<file path="src/rtl/psr_pkg.sv">
// psr_pkg: shared PSR constants, mode encodings, field positions, bank index and mode-info types
package psr_pkg;
  localparam logic [4:0] MODE_USR = 5'b10000;
  localparam logic [4:0] MODE_FIQ = 5'b10001;
  localparam logic [4:0] MODE_IRQ = 5'b10010;
  localparam logic [4:0] MODE_SVC = 5'b10011;
  localparam logic [4:0] MODE_ABT = 5'b10111;
  localparam logic [4:0] MODE_UND = 5'b11011;
  localparam logic [4:0] MODE_SYS = 5'b11111;
  localparam int N_BIT = 31;
  localparam int Z_BIT = 30;
  localparam int C_BIT = 29;
  localparam int V_BIT = 28;
  localparam int I_BIT = 7;
  localparam int F_BIT = 6;
  localparam int T_BIT = 5;
  localparam int MSK_F = 3;
  localparam int MSK_S = 2;
  localparam int MSK_X = 1;
  localparam int MSK_C = 0;
  localparam int N_BANKS = 5;
  localparam logic [31:0] PSR_RESET = 32'h0000_00D3;
  typedef enum logic [2:0] {
    BANK_FIQ = 3'd0,
    BANK_IRQ = 3'd1,
    BANK_SVC = 3'd2,
    BANK_ABT = 3'd3,
    BANK_UND = 3'd4
  } bank_idx_t;
  typedef struct packed {
    logic legal;
    logic has_spsr;
    logic privileged;
    bank_idx_t bank;
  } mode_info_t;
  function automatic logic [31:0] psr_clean(input logic [31:0] v);
    return {v[N_BIT:V_BIT], 20'h0, v[I_BIT:0]};
  endfunction
endpackage

</file>
<file path="src/rtl/psr_bank_if.sv">
// psr_bank_if: request/response bundle for psr_bank (en, ALU/MSR/MRS/exception/return requests in; CPSR, MRS data, ret_err out)
interface psr_bank_if;
  logic        en;
  logic        i_nzcv_flag;
  logic [3:0]  i_nzcv_alu;
  logic        i_msr_valid;
  logic        i_msr_spsr;
  logic [3:0]  i_msr_mask;
  logic [31:0] i_msr_data;
  logic        i_mrs_valid;
  logic        i_mrs_spsr;
  logic        i_exc_valid;
  logic [4:0]  i_exc_mode;
  logic        i_ret_valid;
  logic [31:0] o_cpsr;
  logic [3:0]  o_nzcv;
  logic [4:0]  o_mode;
  logic        o_privileged;
  logic [31:0] o_mrs_data;
  logic        o_mrs_valid;
  logic        o_ret_err;
  modport master (
    output en, i_nzcv_flag, i_nzcv_alu, i_msr_valid, i_msr_spsr, i_msr_mask, i_msr_data,
           i_mrs_valid, i_mrs_spsr, i_exc_valid, i_exc_mode, i_ret_valid,
    input  o_cpsr, o_nzcv, o_mode, o_privileged, o_mrs_data, o_mrs_valid, o_ret_err
  );
  modport slave (
    input  en, i_nzcv_flag, i_nzcv_alu, i_msr_valid, i_msr_spsr, i_msr_mask, i_msr_data,
           i_mrs_valid, i_mrs_spsr, i_exc_valid, i_exc_mode, i_ret_valid,
    output o_cpsr, o_nzcv, o_mode, o_privileged, o_mrs_data, o_mrs_valid, o_ret_err
  );
endinterface

</file>
<file path="src/rtl/psr_mode_decode.sv">
// psr_mode_decode: combinational mode -> {legal, has_spsr, privileged, bank_idx}; in mode[4:0], out info
module psr_mode_decode
  import psr_pkg::*;
(
  input  logic [4:0] mode,
  output mode_info_t info
);
  always_comb begin
    info.legal = 1'b1;
    info.has_spsr = 1'b1;
    info.privileged = mode != MODE_USR;
    info.bank = BANK_FIQ;
    case (mode)
      MODE_USR, MODE_SYS: info.has_spsr = 1'b0;
      MODE_FIQ: info.bank = BANK_FIQ;
      MODE_IRQ: info.bank = BANK_IRQ;
      MODE_SVC: info.bank = BANK_SVC;
      MODE_ABT: info.bank = BANK_ABT;
      MODE_UND: info.bank = BANK_UND;
      default: begin
        info.legal = 1'b0;
        info.has_spsr = 1'b0;
      end
    endcase
  end
endmodule

</file>
<file path="src/rtl/psr_bank.sv">
// psr_bank: ARMv4 CPSR + five banked SPSRs; ports clk, rst (async high) and psr_bank_if.slave bus
module psr_bank
  import psr_pkg::*;
#(
  parameter logic [31:0] RESET_CPSR = PSR_RESET
) (
  input logic clk,
  input logic rst,
  psr_bank_if.slave bus
);
  logic [31:0] cpsr, cpsr_n, spsr_d, mrs_d, mrs_data;
  logic [31:0] spsr [N_BANKS];
  logic spsr_we, ret_err_n, ret_err, mrs_go, mrs_valid;
  bank_idx_t spsr_idx;
  mode_info_t cur, exc, msr;
  logic unused_ok;
  psr_mode_decode u_cur (.mode(cpsr[4:0]), .info(cur));
  psr_mode_decode u_exc (.mode(bus.i_exc_mode), .info(exc));
  psr_mode_decode u_msr (.mode(bus.i_msr_data[4:0]), .info(msr));
  assign unused_ok = ^{cur.legal, exc.legal, exc.privileged, msr.has_spsr, msr.privileged, msr.bank,
                       bus.i_msr_mask[MSK_S:MSK_X], bus.i_msr_data[27:8]};
  assign mrs_go = bus.en & bus.i_mrs_valid;
  assign mrs_d = bus.i_mrs_spsr ? (cur.has_spsr ? spsr[cur.bank] : '0) : cpsr;
  always_comb begin
    cpsr_n = cpsr;
    spsr_we = 1'b0;
    spsr_idx = exc.bank;
    spsr_d = cpsr;
    ret_err_n = 1'b0;
    if (bus.en) begin
      if (bus.i_exc_valid) begin
        if (exc.has_spsr) begin
          spsr_we = 1'b1;
          cpsr_n[4:0] = bus.i_exc_mode;
          cpsr_n[I_BIT] = 1'b1;
          cpsr_n[T_BIT] = 1'b0;
          cpsr_n[F_BIT] = bus.i_exc_mode == MODE_FIQ ? 1'b1 : cpsr[F_BIT];
        end
      end else if (bus.i_ret_valid) begin
        cpsr_n = cur.has_spsr ? spsr[cur.bank] : cpsr;
        ret_err_n = ~cur.has_spsr;
      end else if (bus.i_msr_valid) begin
        if (bus.i_msr_spsr) begin
          spsr_we = cur.has_spsr;
          spsr_idx = cur.bank;
          spsr_d = spsr[cur.bank];
          spsr_d[N_BIT:V_BIT] = bus.i_msr_mask[MSK_F] ? bus.i_msr_data[N_BIT:V_BIT] : spsr_d[N_BIT:V_BIT];
          spsr_d[I_BIT:0] = bus.i_msr_mask[MSK_C] ? bus.i_msr_data[I_BIT:0] : spsr_d[I_BIT:0];
        end else begin
          cpsr_n[N_BIT:V_BIT] = bus.i_msr_mask[MSK_F] ? bus.i_msr_data[N_BIT:V_BIT] : cpsr[N_BIT:V_BIT];
          if (bus.i_msr_mask[MSK_C] && cur.privileged && msr.legal) begin
            cpsr_n[I_BIT:F_BIT] = bus.i_msr_data[I_BIT:F_BIT];
            cpsr_n[4:0] = bus.i_msr_data[4:0];
          end
        end
      end else if (bus.i_nzcv_flag) begin
        cpsr_n[N_BIT:V_BIT] = bus.i_nzcv_alu;
      end
    end
  end
  always_ff @(posedge clk or posedge rst) begin
    if (rst) begin
      cpsr <= psr_clean(RESET_CPSR);
      for (int i = 0; i < N_BANKS; i++) spsr[i] <= '0;
      mrs_data <= '0;
      mrs_valid <= 1'b0;
      ret_err <= 1'b0;
    end else begin
      cpsr <= cpsr_n;
      if (spsr_we) spsr[spsr_idx] <= spsr_d;
      if (mrs_go) mrs_data <= mrs_d;
      mrs_valid <= mrs_go;
      ret_err <= ret_err_n;
    end
  end
  assign bus.o_cpsr = cpsr;
  assign bus.o_nzcv = cpsr[N_BIT:V_BIT];
  assign bus.o_mode = cpsr[4:0];
  assign bus.o_privileged = cur.privileged;
  assign bus.o_mrs_data = mrs_data;
  assign bus.o_mrs_valid = mrs_valid;
  assign bus.o_ret_err = ret_err;
endmodule

</file>
<file path="src/flat_wrapper.sv">
// flat-port wrapper written by rule: the top's interface ports become plain ports
module psr_bank_flat import psr_pkg::*;
#(
  parameter logic [31:0] RESET_CPSR = PSR_RESET
)
  (clk, rst, bus_en, bus_i_nzcv_flag, bus_i_nzcv_alu, bus_i_msr_valid, bus_i_msr_spsr, bus_i_msr_mask, bus_i_msr_data, bus_i_mrs_valid, bus_i_mrs_spsr, bus_i_exc_valid, bus_i_exc_mode, bus_i_ret_valid, bus_o_cpsr, bus_o_nzcv, bus_o_mode, bus_o_privileged, bus_o_mrs_data, bus_o_mrs_valid, bus_o_ret_err);
  psr_bank_if bus_i ();
  input logic clk;
  input logic rst;
  input wire logic [$bits(bus_i.en)-1:0] bus_en;
  input wire logic [$bits(bus_i.i_nzcv_flag)-1:0] bus_i_nzcv_flag;
  input wire logic [$bits(bus_i.i_nzcv_alu)-1:0] bus_i_nzcv_alu;
  input wire logic [$bits(bus_i.i_msr_valid)-1:0] bus_i_msr_valid;
  input wire logic [$bits(bus_i.i_msr_spsr)-1:0] bus_i_msr_spsr;
  input wire logic [$bits(bus_i.i_msr_mask)-1:0] bus_i_msr_mask;
  input wire logic [$bits(bus_i.i_msr_data)-1:0] bus_i_msr_data;
  input wire logic [$bits(bus_i.i_mrs_valid)-1:0] bus_i_mrs_valid;
  input wire logic [$bits(bus_i.i_mrs_spsr)-1:0] bus_i_mrs_spsr;
  input wire logic [$bits(bus_i.i_exc_valid)-1:0] bus_i_exc_valid;
  input wire logic [$bits(bus_i.i_exc_mode)-1:0] bus_i_exc_mode;
  input wire logic [$bits(bus_i.i_ret_valid)-1:0] bus_i_ret_valid;
  output wire logic [$bits(bus_i.o_cpsr)-1:0] bus_o_cpsr;
  output wire logic [$bits(bus_i.o_nzcv)-1:0] bus_o_nzcv;
  output wire logic [$bits(bus_i.o_mode)-1:0] bus_o_mode;
  output wire logic [$bits(bus_i.o_privileged)-1:0] bus_o_privileged;
  output wire logic [$bits(bus_i.o_mrs_data)-1:0] bus_o_mrs_data;
  output wire logic [$bits(bus_i.o_mrs_valid)-1:0] bus_o_mrs_valid;
  output wire logic [$bits(bus_i.o_ret_err)-1:0] bus_o_ret_err;
  assign bus_i.en = bus_en;
  assign bus_i.i_nzcv_flag = bus_i_nzcv_flag;
  assign bus_i.i_nzcv_alu = bus_i_nzcv_alu;
  assign bus_i.i_msr_valid = bus_i_msr_valid;
  assign bus_i.i_msr_spsr = bus_i_msr_spsr;
  assign bus_i.i_msr_mask = bus_i_msr_mask;
  assign bus_i.i_msr_data = bus_i_msr_data;
  assign bus_i.i_mrs_valid = bus_i_mrs_valid;
  assign bus_i.i_mrs_spsr = bus_i_mrs_spsr;
  assign bus_i.i_exc_valid = bus_i_exc_valid;
  assign bus_i.i_exc_mode = bus_i_exc_mode;
  assign bus_i.i_ret_valid = bus_i_ret_valid;
  assign bus_o_cpsr = bus_i.o_cpsr;
  assign bus_o_nzcv = bus_i.o_nzcv;
  assign bus_o_mode = bus_i.o_mode;
  assign bus_o_privileged = bus_i.o_privileged;
  assign bus_o_mrs_data = bus_i.o_mrs_data;
  assign bus_o_mrs_valid = bus_i.o_mrs_valid;
  assign bus_o_ret_err = bus_i.o_ret_err;
  psr_bank #(.RESET_CPSR(RESET_CPSR)) u_core (.clk(clk), .rst(rst), .bus(bus_i));
endmodule
</file>
<file path="config.mk">
export PLATFORM = asap7
export DESIGN_NAME = psr_bank_flat
export DESIGN_NICKNAME = d
export VERILOG_FILES = /design/src/rtl/psr_pkg.sv /design/src/rtl/psr_bank_if.sv /design/src/rtl/psr_mode_decode.sv /design/src/rtl/psr_bank.sv /design/src/flat_wrapper.sv
export SDC_FILE = /design/constraint.sdc
export NUM_CORES = 1
export LEC_CHECK = 0
export BUFFER_PORTS_ARGS = -buffer_cell BUFx2_ASAP7_75t_R
export CAP_MARGIN = 20
export CORE_ASPECT_RATIO = 2
export CORE_UTILIZATION = 40
export CORNER = TC
export DETAILED_ROUTE_END_ITERATION = 10
export PLACE_DENSITY = 0.65
export REMOVE_ABC_BUFFERS = 1
export SYNTH_ARGS = -nofsm -noshare
export SYNTH_HDL_FRONTEND = slang
export SYNTH_SLANG_ARGS = --single-unit
</file>
<file path="constraint.sdc">
# times in ps, capacitances in fF
create_clock -name clk -period 1300 [get_ports clk]
set_input_delay 260 -clock clk [delete_from_list [all_inputs] [get_ports clk]]
set_output_delay 260 -clock clk [all_outputs]
set_load 1 [all_outputs]
</file>
After elaboration in Yosys (flattened, before gate mapping)
Cells that the tools add are included.
{"block": "op_classes", "n_reduce_logical": 16, "n_mul": 0, "bitwise": 5, "n_div": 0, "order_cmp": 3, "n_eq_ne": 25, "addsub": 0, "n_mux": 52, "shifts": 0}
{"operator": "32-bit 2-to-1 mux", "count": 11}
{"operator": "160-bit bitwise mux", "count": 1}
{"operator": "32-bit binary-select mux with 3-bit select", "count": 1}
{"operator": "32-bit demux with 3-bit select", "count": 1}
{"operator": "5-bit == test, second input constant", "count": 17}
{"operator": "4-bit 2-to-1 mux", "count": 6}
{"operator": "8-bit 2-to-1 mux", "count": 3}
{"operator": "3-bit one-hot mux with 4 select lines", "count": 2}
{"operator": "5-bit 2-to-1 mux", "count": 4}
{"operator": "3-bit 2-to-1 mux", "count": 5}
{"operator": "1-bit 2-to-1 mux", "count": 14}
{"operator": "6-bit AND reduction", "count": 2}
{"operator": "5-bit OR reduction", "count": 2}
{"operator": "3-bit nonzero test", "count": 3}
{"operator": "4-bit greater-or-equal comparator, second input constant", "count": 2}
{"operator": "2-bit 2-to-1 mux", "count": 4}
{"operator": "3-bit NOT with 4-bit output", "count": 2}
{"operator": "4-bit AND reduction", "count": 2}
{"operator": "7-bit AND reduction", "count": 1}
{"operator": "7-bit OR reduction", "count": 1}
{"operator": "2-bit by 1-bit != test with 1-bit output, second input constant", "count": 3}
{"operator": "3-bit by 1-bit != test with 1-bit output, second input constant", "count": 2}
{"operator": "3-bit by 2-bit != test with 1-bit output, second input constant", "count": 2}
{"operator": "5-bit != test, second input constant", "count": 1}
{"operator": "other kinds (5)", "count": 9}
{"block": "word_totals", "romBits": 0, "elab_cells": 114, "regBits": 226, "latch_bits": 0, "mem_bits_rw": 0, "n_memories": 0, "in_bits": 55}

Longest topological paths before layout
Gate-level depths: netlist (run 1).
{"block": "depth", "word_depth": 13, "ltp_mapped": 10, "ltp_nobuf": 6}

Modules after synthesis
A second synthesis (run 1) with hierarchy kept.
{"block": "hier_totals", "cells_unflattened": 1231, "area_unflattened_um2": 179.480}
{"mod": "psr_bank", "cells_per_inst": 1192, "seq_area_each_um2": 85.672, "area_per_inst_um2": 175.456, "n_inst": 1}
{"mod": "psr_mode_decode", "cells_per_inst": 13, "seq_area_each_um2": 0.000, "area_per_inst_um2": 1.341, "n_inst": 3}

Worst setup path before layout (run 1)
OpenSTA, ideal clock, no wires.
{"block": "synth_path", "path_kind": "input -> register", "start": "input port bus_i_ret_valid", "end": "register u_core.spsr[85] (netlist bit)", "n_path_buf": 4, "setup_ps": 18.8, "slack_ps": 772.5, "t_arrival_ps": 508.7, "path_stages": 10, "required_ps": 1281.2, "path_cell_list": "BUFx3 NOR2x2 AND3x1 BUFx3 NAND2x2 OA211x2 BUFx3 NAND2x1 BUFx2 OA21x2"}
{"block": "synth_between", "elab_chain_cells": 9}
{"element": "start: declaration", "line_no": "flat_wrapper.sv:21", "text": "input wire logic [$bits(bus_i.i_ret_valid)-1:0] bus_i_ret_valid;"}
{"element": "3-bit 2-to-1 mux", "line_no": "psr_bank.sv:39", "text": "end else if (bus.i_ret_valid) begin"}
{"element": "3-bit 2-to-1 mux", "line_no": "psr_bank.sv:31", "text": "if (bus.i_exc_valid) begin"}
{"element": "3-bit 2-to-1 mux", "line_no": "psr_bank.sv:30", "text": "if (bus.en) begin"}
{"element": "3-bit NOT with 4-bit output (implied by the code)", "line_no": "psr_bank.sv:70", "text": "if (spsr_we) spsr[spsr_idx] <= spsr_d;"}
{"element": "4-bit greater-or-equal comparator (implied by the code) / 4-bit by 1-bit < comparator with 1-bit output (equally long branches)", "line_no": "psr_bank.sv:70"}
{"element": "1-bit logical AND (implied by the code)", "line_no": "psr_bank.sv:70"}
{"element": "32-bit 2-to-1 mux (implied by the code)", "line_no": "psr_bank.sv:70"}
{"element": "32-bit demux with 3-bit select", "line_no": "psr_bank.sv:70"}
{"element": "160-bit bitwise mux", "line_no": "psr_bank.sv:70"}
{"element": "end signal: indexed assignment", "line_no": "psr_bank.sv:70"}
{"element": "end: declaration", "line_no": "psr_bank.sv:12", "text": "logic [31:0] spsr [N_BANKS];"}
Parallel ways exist; a longest one is shown, timed or not.
A chain may end at the register's enable or synchronous reset.

Final worst setup path (run 1)
{"block": "layout_path", "start": "input port bus_i_exc_valid", "end": "register u_core.spsr[77] (netlist bit)"}
{"block": "layout_between", "elab_chain_cells": 8}
{"element": "start: declaration", "line_no": "flat_wrapper.sv:19", "text": "input wire logic [$bits(bus_i.i_exc_valid)-1:0] bus_i_exc_valid;"}
{"element": "3-bit 2-to-1 mux", "line_no": "psr_bank.sv:31"}
{"element": "3-bit 2-to-1 mux", "line_no": "psr_bank.sv:30"}
{"element": "3-bit NOT with 4-bit output (implied by the code)", "line_no": "psr_bank.sv:70"}
{"element": "4-bit greater-or-equal comparator (implied by the code) / 4-bit by 1-bit < comparator with 1-bit output (equally long branches)", "line_no": "psr_bank.sv:70"}
{"element": "1-bit logical AND (implied by the code)", "line_no": "psr_bank.sv:70"}
{"element": "32-bit 2-to-1 mux (implied by the code)", "line_no": "psr_bank.sv:70"}
{"element": "32-bit demux with 3-bit select", "line_no": "psr_bank.sv:70"}
{"element": "160-bit bitwise mux", "line_no": "psr_bank.sv:70"}
Parallel ways exist; a longest one is shown, timed or not.

==> results.sh, run 1 <==
export IMPL_postLayoutCellArea_um2=212.9
export IMPL_rsz0062_at_grt="no"
export IMPL_postSynthAreaPerCell_um2=0.1452
export IMPL_n_antenna_cell=0
export IMPL_ys_types=47
export IMPL_fin_skew_ps=8.264
export IMPL_post_cts_resized=0
export IMPL_async_reset_ff_share_pct=100.0
export IMPL_syn2layout_area_growth_pct=10.16
export IMPL_cts_tree="done"
export IMPL_slew_headroom_pct=17.63
export IMPL_gp_congestion=0.5554
export IMPL_cp_arrival_ps=782
export IMPL_insertion_delay_ps=82
export IMPL_path_clk_slew_ps=20
export IMPL_path_class="in -> reg"
export IMPL_hold_buffers=0
export IMPL_slew_viol_final=0
export IMPL_cp_end_kind="register"
export IMPL_die_area_um2=580.3
export IMPL_p_switching_uw=293.7
export IMPL_final_cell_mix="226 x DFFASRHQNx1, 226 x TIEHIx1, 179 x INVx1, 179 x AO21x1, 165 x OA21x2"
export IMPL_port_buffers=108
export IMPL_placed_cells=1778
export IMPL_routed_via_density=7.724
export IMPL_fin_util_pct=44.62
export IMPL_cts_buffer_depth=3
export IMPL_ys_seq_area_share_pct=44.34
export IMPL_worstMarginPinSlew_ps=263.6
export IMPL_start_util_pct=40.51
export IMPL_wl_um=4797
export IMPL_via_count=13890
export IMPL_instances_no_fill=1798
export IMPL_worst_path_buf_inv=3
export IMPL_crit_path_max_incr_delay_ps=128
export IMPL_drtPass1Iterations=4
export IMPL_ant_nets=0
export IMPL_fmaxAchievable_mhz=1383
export IMPL_die_h_um=33.08
export IMPL_place_area_um2=208.2
export IMPL_clkPwrFrac_pct=18.4
export IMPL_crit_family="simple AND/OR/NAND/NOR gates"
export IMPL_crit_fanout=68
export IMPL_fin_nets=1620
export IMPL_ir_worst_vdd_mv=2.136
export IMPL_fin_crit_sh_pct=55.62
export IMPL_seqPwrFrac_pct=37.2
export IMPL_comb_power_share_pct=44.4
export IMPL_period_needed_ps=723.0
export IMPL_worstPathCellList="BUFx2 -> OR4x1 -> BUFx6f -> NAND2x1 -> OA211x2 -> NAND2x1 -> BUFx3 -> OA21x2"
export IMPL_yosysWarnings=1
export IMPL_fin_total_pwr_uw=779.8
export IMPL_internal_power_uw=486.0
export IMPL_core_area_um2=477.0
export IMPL_p_leak_nw=140.7
export IMPL_cts_sinks=226
export IMPL_worstHoldPathType="reg -> reg"
export IMPL_setup_tns_ps=0
export IMPL_setup_viol=0
export IMPL_drive_gt1_share_pct=27.77
export IMPL_wire_per_inst_um=2.668
export IMPL_cp_slowest_cell="NAND2x1"
export IMPL_overflow=0
export IMPL_maxCapViolCount=0
export IMPL_rows=114
export IMPL_grt_pass1_vias=12400
export IMPL_grt_max_degree=130
export IMPL_grt_pass1_wl_um=7218
export IMPL_syn_inst=1331
export IMPL_drt_iter0_markers=271
export IMPL_postCtsSetupBuffers=0
export IMPL_powerDensity_nw_per_um2=3663
export IMPL_setup_ws_ps=577.0
export IMPL_p_sw_share_pct=37.66
export IMPL_hpwl_um=2894
export IMPL_critical_path_required_ps=1359
export IMPL_pin_count=131
export IMPL_numCtsBuffers=13
export IMPL_timing_hold_ws_ps=56.15
export IMPL_yosys_most_used_dff="DFFASRHQNx1"
export IMPL_cts_root_buf="BUFx8"
export IMPL_netlist_area_um2=193.2
export IMPL_die_x_um=17.54
export IMPL_place_ws_ps=505.6
export IMPL_drc=0
export IMPL_ys_ff_latch=226
export IMPL_grt_usage_pct=9.751
export IMPL_start_kind="input pin"
export IMPL_outcome="completed"
export IMPL_finalHoldViolations=0
export IMPL_h_tree_depth=1
export IMPL_path_common_cell="NAND2x1"
==> path summary, 6_finish.rpt <==
kind	startpoint	endpoint	slack (ps)	cells past startpoint
max in group asynchronous	rst	u_core.bus.o_cpsr[13]	931	3
hold reg to reg	u_core.bus.o_mrs_data[31]	u_core.bus.o_mrs_data[31]	56	1
setup / recovery	bus_i_exc_valid	u_core.spsr[77]	577	8
min in group asynchronous	rst	u_core.spsr[37]	200	2
setup reg to reg	u_core.bus.o_cpsr[2]	u_core.spsr[77]	675	8
hold / removal	u_core.bus.o_mrs_data[31]	u_core.bus.o_mrs_data[31]	56	1
==> state kept, by name (all words and copies together) (netlist names) <==
| register | flops |
|---|---|
| u_core.bus.o_ret_err | 1 |
| u_core.bus.o_mrs_valid | 1 |
| u_core.bus.o_mrs_data | 32 |
| u_core.spsr | 160 |
| u_core.bus.o_cpsr | 32 |
==> cells in the mapped netlist (24+ instances only) <==
library cell  number  area [µm²]
OAI21x1          102       11.90
AOI21x1           37       4.316
OA21x2           165       16.84
AO21x1           179       15.66
AO31x2            25       5.832
INVx1            181       7.917
AND3x1            31       2.712
AND2x2            44       3.849
BUFx2             91       6.634
AO221x1           65       9.477
BUFx3             24       2.100
NAND2x1           40       3.499
DFFASRHQNx1      226       85.67
==> layout make-up <==
cell class	count	area [µm²]
multi-input cells	790	88.37
repair buffers	123	9.360
tie cells	226	9.885
clock buffers	17	4.389
inverters	185	8.281
flip-flops and latches	226	85.67
clock inverters	3	0.2624
well taps	228	6.648
fillers	2372	264.2
==> power groups by stage <==
stage | Sequential [mW] | Combinational (mW) | Clock [mW]
3_3_place_gp | 0.293 | 0.343 | 0
5_1_grt | 0.293 | 0.364 | 0.150
6_report | 0.290 | 0.346 | 0.144
3_5_place_dp | 0.295 | 0.345 | 0
4_1_cts | 0.290 | 0.347 | 0.145
2_1_floorplan | 0.294 | 0.273 | 0
==> logic make-up after synthesis <==
family | count (synthesis) | synth area share [%]
flip-flops | 226 | 44.34
AND/OR/NAND/NOR | 159 | 7.727
buffers and inverters | 314 | 9.907
adder cells (fa/ha/maj) | 1 | 0.06791
AO/OA/AOI/OAI | 628 | 37.77
other | 1 | 0.02264
XOR/XNOR | 2 | 0.1660
==> per-layer routing <==
metal | global-route usage, % | share of wire (%) | up-vias | wire length (µm)
M6 | 0 | 0 | 0 | 0
M4 | 1.824 | 11 | 58 | 513
M5 | 1.460 | 1.4 | 0 | 68
M1 | - | - | 4859 | -
M2 | 21.50 | 33 | 8051 | 1573
M7 | 0 | 0 | - | 0
M3 | 22.16 | 55 | 919 | 2642
Power figures use the tool's default switching activity.
==> run 2, diff against run 1 <==
--- a/config.mk
+++ b/config.mk
@@ -5,13 +5,14 @@
 export SDC_FILE = /design/constraint.sdc
 export NUM_CORES = 1
 export LEC_CHECK = 0
+export ABC_AREA = 1
 export BUFFER_PORTS_ARGS = -buffer_cell BUFx2_ASAP7_75t_R
 export CAP_MARGIN = 20
 export CORE_ASPECT_RATIO = 2
 export CORE_UTILIZATION = 40
 export CORNER = TC
 export DETAILED_ROUTE_END_ITERATION = 10
-export PLACE_DENSITY = 0.65
+export PLACE_DENSITY = 0.67
 export REMOVE_ABC_BUFFERS = 1
 export SYNTH_ARGS = -nofsm -noshare
 export SYNTH_HDL_FRONTEND = slang
==> constraint.sdc (replaced) <==
# times in ps, capacitances in fF
create_clock -name clk -period 590 [get_ports clk]
set_input_delay 118 -clock clk [delete_from_list [all_inputs] [get_ports clk]]
set_output_delay 118 -clock clk [all_outputs]
set_load 1 [all_outputs]
==> run 2 against run 1 <==
Compared with the run above:
- die area increased by 6.4%
- global-route usage decreased by 0.79 points
- cell count up 13%
- critical path depth rose by 3
- area after synthesis increased by 7.0%
- clock power is 130% higher
- routed wire length shrank 4.9%
- power grew to 2.5 times the previous value
- sequential share of layout area is 2.8 points lower
==> results.sh, run 2 <==
export IMPL_fill_cells=2566
export IMPL_instances_no_fill=2029
export IMPL_critical_path_required_ps=649
export IMPL_fin_skew_ps=8.755
export IMPL_slew_headroom_pct=35.56
export IMPL_die_area_um2=617.2
export IMPL_worstHoldPathType="in -> async"
export IMPL_gp_congestion=0.5577
export IMPL_seqPwrFrac_pct=33.3
export IMPL_fin_nets=1841
export IMPL_postCtsSetupBuffers=0
export IMPL_grt_pass1_wl_um=7145
export IMPL_period_needed_ps=461.3
export IMPL_final_common_cell="AOI21x1"
export IMPL_syn_inst=1523
export IMPL_pin_count=131
export IMPL_drc=0
export IMPL_rsz0062_at_grt="no"
export IMPL_wl_um=4564
export IMPL_p_sw_share_pct=44.09
export IMPL_ant_nets=0
export IMPL_slew_viol_final=0
export IMPL_die_x_um=18.07
export IMPL_final_cell_mix="371 x AOI21x1, 248 x INVx1, 226 x DFFASRHQNx1, 226 x TIEHIx1, 111 x NOR2x1"
export IMPL_outcome="completed"
export IMPL_placed_cells=2007
export IMPL_place_area_um2=223.8
export IMPL_postSynthAreaPerCell_um2=0.1357
export IMPL_start_util_pct=40.46
export IMPL_n_antenna_cell=0
export IMPL_ys_types=31
export IMPL_cp_arrival_ps=520
export IMPL_wire_per_inst_um=2.249
export IMPL_ys_seq_area_share_pct=41.44
export IMPL_overflow=0
export IMPL_seq_area_um2=85.67
export IMPL_start_kind="register"
export IMPL_path_class="reg -> reg"
export IMPL_crit_fanout=21
export IMPL_cts_buffer_depth=3
export IMPL_clkPwrFrac_pct=16.9
export IMPL_maxCapViolCount=0
export IMPL_cp_end_kind="register"
export IMPL_setup_viol=0
export IMPL_insertion_delay_ps=84
export IMPL_rows=118
export IMPL_drt_iter0_markers=190
export IMPL_die_h_um=34.15
export IMPL_worstMarginPinSlew_ps=206.2
export IMPL_port_buffers=108
export IMPL_p_leak_nw=148.2
export IMPL_yosys_most_used_dff="DFFASRHQNx1"
export IMPL_comb_power_share_pct=49.8
export IMPL_grt_pass1_vias=13400
export IMPL_synthTopCellsByArea="DFFASRHQNx1 41%, AOI21x1 21%, OAI21x1 5.4%, INVx1 5.3%, NOR2x1 4.7%"
export IMPL_grt_usage_pct=8.961
export IMPL_synth_top_area_cell="DFFASRHQNx1"
export IMPL_postLayoutCellArea_um2=228.8
export IMPL_synth_most_common_cell="AOI21x1"
export IMPL_fin_crit_sh_pct=78.19
export IMPL_post_cts_resized=0
export IMPL_drive_gt1_share_pct=17.07
export IMPL_grt_max_degree=90
export IMPL_netlist_area_um2=206.7
export IMPL_powerDensity_nw_per_um2=8540
export IMPL_h_tree_depth=1
export IMPL_cts_sinks=226
export IMPL_drtPass1Iterations=4
export IMPL_core_area_um2=511.0
export IMPL_ir_worst_vdd_mv=3.261
export IMPL_hold_buffers=0
export IMPL_fmaxAchievable_mhz=2168
export IMPL_synthTopCellsByCount="371 x AOI21x1, 249 x INVx1, 226 x DFFASRHQNx1"
export IMPL_regMostFlops="u_core.spsr"
export IMPL_p_switching_uw=861.4
export IMPL_largest_reg_flops=160
export IMPL_numCtsBuffers=13
export IMPL_routed_via_density=6.941
export IMPL_yosys_area_top_type_share_pct=41.44
export IMPL_async_reset_ff_share_pct=100.0
export IMPL_via_count=14080
export IMPL_multiInputGateArea_um2=98.31
export IMPL_hpwl_um=3003
export IMPL_finalHoldViolations=0
export IMPL_cts_root_buf="BUFx8"
export IMPL_yosysWarnings=1
export IMPL_path_clk_slew_ps=18
export IMPL_internal_power_mw=1.092
export IMPL_syn2layout_area_growth_pct=10.68
export IMPL_ys_ff_latch=226
export IMPL_cts_tree="done"
run 2: worst paths after layout:
| check | startpoint | endpoint | slack [ps] | cells after the start |
|---|---|---|---|---|
| min | rst | u_core.spsr[27] | 50 | 2 |
| min reg2reg | u_core.bus.o_mrs_data[14] | u_core.bus.o_mrs_data[14] | 58 | 1 |
| max in group asynchronous | rst | u_core.spsr[82] | 403 | 3 |
| max | u_core.bus.o_cpsr[4] | u_core.spsr[35] | 129 | 11 |
| max reg2reg | u_core.bus.o_cpsr[4] | u_core.spsr[35] | 129 | 11 |
| min in group clk | bus_i_msr_data[7] | u_core.bus.o_cpsr[7] | 55 | 3 |
run 2: metrics by stage:
| stage | total power, mW | utilization, % | hold WS (ps) | setup TNS (ps) | setup WS (ps) |
|---|---|---|---|---|---|
| after global routing | 2.032 | 44.78 | 48.74 | 0 | 113.9 |
| final | 1.954 | 44.78 | 50.12 | 0 | 128.7 |
| after floorplan | 1.462 | - | 56.41 | -109175 | -775.1 |
| after detailed placement | 1.637 | 43.80 | 58.25 | 0 | 103.5 |
| after CTS | 1.961 | 44.78 | 52.19 | 0 | 131.8 |
| after global placement | 1.621 | 43.80 | 58.25 | 0 | 106.7 |
run 2: cells by family (layout without fill, tap and decap cells):
kind of cell | count (synthesis) | in the layout | share of synthesized area [%]
AND/OR/NAND/NOR | 280 | 280 | 12.55
flip-flops | 226 | 226 | 41.44
other | 1 | 226 | 0.02116
buffers and inverters | 374 | 419 | 10.98
AO/OA/AOI/OAI | 642 | 642 | 35.00
run 2: area by class of cell:
| type | count | area share, % |
|---|---|---|
| Tap cell | 236 | 3.008 |
| Clock buffer | 19 | 2.027 |
| Timing Repair Buffer | 141 | 5.060 |
| Tie cell | 226 | 4.321 |
| Clock inverter | 3 | 0.1529 |
| Inverter | 256 | 5.015 |
| Multi-Input combinational cell | 922 | 42.97 |
| Sequential cell | 226 | 37.45 |
run 2: power by group through the flow:
stage                     Combinational (mW)  Clock [mW]  Sequential [mW]
final                                  0.972       0.330            0.652
after global routing                    1.03       0.344            0.660
after CTS                              0.977       0.331            0.653
after detailed placement               0.974           0            0.662
after global placement                 0.960           0            0.660
after floorplan                        0.807           0            0.655
run 2: worst max-delay path: stages, from the launching register on:
cell	delay (ps)
DFFASRHQNx1	86
INVx3	26
NAND2x2	21
NOR3x2	25
AOI21x1	27
NAND2x2	24
AOI21x1	35
NOR2x2	39
BUFx3	43
AND3x1	24
BUFx3	46
AOI21x1	21
run 2: layer usage:
| layer | global-route usage (%) | routed length (µm) | part of all wire [%] |
|---|---|---|---|
| M2 | 19.51 | 1556 | 34 |
| M3 | 20.83 | 2538 | 56 |
| M4 | 1.467 | 411 | 9.0 |
| M5 | 1.232 | 57 | 1.2 |
| M6 | 0 | 0 | 0 |
| M7 | 0 | 0 | 0 |
==> run 3, diff against run 2 <==
--- a/config.mk
+++ b/config.mk
@@ -5,14 +5,14 @@
 export SDC_FILE = /design/constraint.sdc
 export NUM_CORES = 1
 export LEC_CHECK = 0
-export ABC_AREA = 1
+export ABC_AREA = 0
 export BUFFER_PORTS_ARGS = -buffer_cell BUFx2_ASAP7_75t_R
 export CAP_MARGIN = 20
 export CORE_ASPECT_RATIO = 2
 export CORE_UTILIZATION = 40
 export CORNER = TC
 export DETAILED_ROUTE_END_ITERATION = 10
-export PLACE_DENSITY = 0.67
+export PLACE_DENSITY = 0.65
 export REMOVE_ABC_BUFFERS = 1
 export SYNTH_ARGS = -nofsm -noshare
 export SYNTH_HDL_FRONTEND = slang
==> constraint.sdc (replaced) <==
# times in ps, capacitances in fF
create_clock -name clk -period 450 [get_ports clk]
set_input_delay 90 -clock clk [delete_from_list [all_inputs] [get_ports clk]]
set_output_delay 90 -clock clk [all_outputs]
set_load 1 [all_outputs]
==> run 3 against run 2 <==
Compared with the run above:
- critical path type unchanged
- highest routed layer unchanged
- final area decreased by 5.0%
- flip-flop and latch count unchanged
- critical path depth decreased by 4
- cell count decreased by 9.3%
- setup slack got worse by 120 ps
==> results.sh, run 3 (synthesis gave the netlist of run 1 again) <==
export IMPL_path_clk_slew_ps=17
export IMPL_place_area_um2=212.5
export IMPL_gp_congestion=0.5613
export IMPL_critical_path_required_ps=511
export IMPL_start_util_pct=40.51
export IMPL_fmaxAchievable_mhz=2283
export IMPL_wl_m3_um=2699
export IMPL_powerDensity_nw_per_um2=10520
export IMPL_core_area_um2=477.0
export IMPL_grt_pass1_wl_um=7405
export IMPL_outcome="completed"
export IMPL_maxCapViolCount=0
export IMPL_worstMarginPinSlew_ps=162.0
export IMPL_wl_m2_um=1598
export IMPL_slew_viol_final=0
export IMPL_path_class="reg -> reg"
export IMPL_drtPass1Iterations=5
export IMPL_pin_count=131
export IMPL_crit_fanout=47
export IMPL_setup_ws_ps=11.93
export IMPL_top_layer="M5"
export IMPL_grt_pass1_vias=12950
export IMPL_wire_per_inst_um=2.662
export IMPL_routed_via_density=7.636
export IMPL_r2r_slack_ps=12
export IMPL_ant_nets=0
export IMPL_port_buffers=108
export IMPL_start_kind="register"
export IMPL_postCtsSetupBuffers=0
export IMPL_rows=114
export IMPL_worstHoldPathType="in -> async"
export IMPL_die_h_um=33.08
export IMPL_fin_nets=1661
export IMPL_multiInputGateArea_um2=88.37
export IMPL_slew_headroom_pct=49.36
export IMPL_regMostFlops="u_core.spsr"
export IMPL_fin_crit_sh_pct=97.35
export IMPL_die_x_um=17.54
export IMPL_grt_usage_pct=9.998
export IMPL_fin_util_pct=45.57
export IMPL_hpwl_um=3299
export IMPL_hold_buffers=0
export IMPL_cp_arrival_ps=499
export IMPL_cts_sinks=226
export IMPL_via_count=14050
export IMPL_seq_area_um2=85.67
export IMPL_grt_max_degree=76
export IMPL_cts_root_buf="BUFx8"
export IMPL_drive_gt1_share_pct=29.65
export IMPL_post_cts_resized=0
export IMPL_final_cell_mix="226 x DFFASRHQNx1, 226 x TIEHIx1, 179 x INVx1, 179 x AO21x1, 165 x OA21x2"
export IMPL_place_ws_ps=29.77
export IMPL_timing_hold_ws_ps=30.56
export IMPL_setup_viol=0
export IMPL_insertion_delay_ps=81
export IMPL_overflow=0
export IMPL_drt_iter0_markers=363
export IMPL_ir_worst_vdd_mv=4.715
export IMPL_die_area_um2=580.3
export IMPL_h_tree_depth=1
export IMPL_largest_reg_flops=160
export IMPL_cp_end_kind="register"
export IMPL_drc=0
export IMPL_n_antenna_cell=0
export IMPL_p_leak_nw=149.6
export IMPL_syn2layout_area_growth_pct=12.50
export IMPL_postLayoutCellArea_um2=217.4
export IMPL_fin_skew_ps=6.786
export IMPL_numCtsBuffers=13
export IMPL_period_needed_ps=438.1
export IMPL_dr_wl_m4_um=492
export IMPL_wl_um=4898
export IMPL_fill_cells=2326
export IMPL_cts_tree="done"
export IMPL_finalHoldViolations=0
export IMPL_cts_buffer_depth=3
export IMPL_fin_total_pwr_mw=2.288
export IMPL_rsz0062_at_grt="no"
## run 3: metal layers
metal	global-route usage, %	vias up
M7	0	-
M6	0	0
M5	1.831	0
M4	2.015	79
M3	22.74	928
M2	21.59	8102
M1	-	4942
## run 3: final timing paths
kind | startpoint | endpoint | depth (start not counted)
max | u_core.bus.o_cpsr[1] | u_core.spsr[49] | 7
min | rst | u_core.spsr[69] | 2
max reg2reg | u_core.bus.o_cpsr[1] | u_core.spsr[49] | 7
min reg2reg | u_core.bus.o_mrs_data[30] | u_core.bus.o_mrs_data[30] | 1
max in group asynchronous | rst | u_core.bus.o_mrs_data[27] | 3
min in group clk | bus_en | u_core.bus.o_ret_err | 2
## run 3: area by class of cell
type | count | area share [%]
Inverter | 185 | 3.810
Clock buffer | 17 | 2.066
Clock inverter | 4 | 0.1811
Multi-Input combinational cell | 790 | 40.65
Tie cell | 226 | 4.547
Tap cell | 228 | 3.058
Sequential cell | 226 | 39.41
Timing Repair Buffer | 164 | 6.278
## run 3: critical path, cell delays in order (launching register included)
cell,delay (ps)
DFFASRHQNx1,84
INVx2,36
AND3x1,57
OA31x2,40
OA211x2,52
BUFx3,63
AO21x1,33
OA21x2,22
## run 3: power by group
group | internal [mW] | leakage (nW) | switching, mW
clock | 0.215 | 7.41 | 0.210
combinational | 0.480 | 102 | 0.544
sequential | 0.730 | 39.9 | 0.108
## run 3: per-stage QoR
stage / setup TNS (ps) / cells
3_5_place_dp: 0 / 1819
6_report: 0 / 1840
4_1_cts: 0 / 1840
3_3_place_gp: 0 / 1819
2_1_floorplan: -102211 / 1427
5_1_grt: 0 / 1840
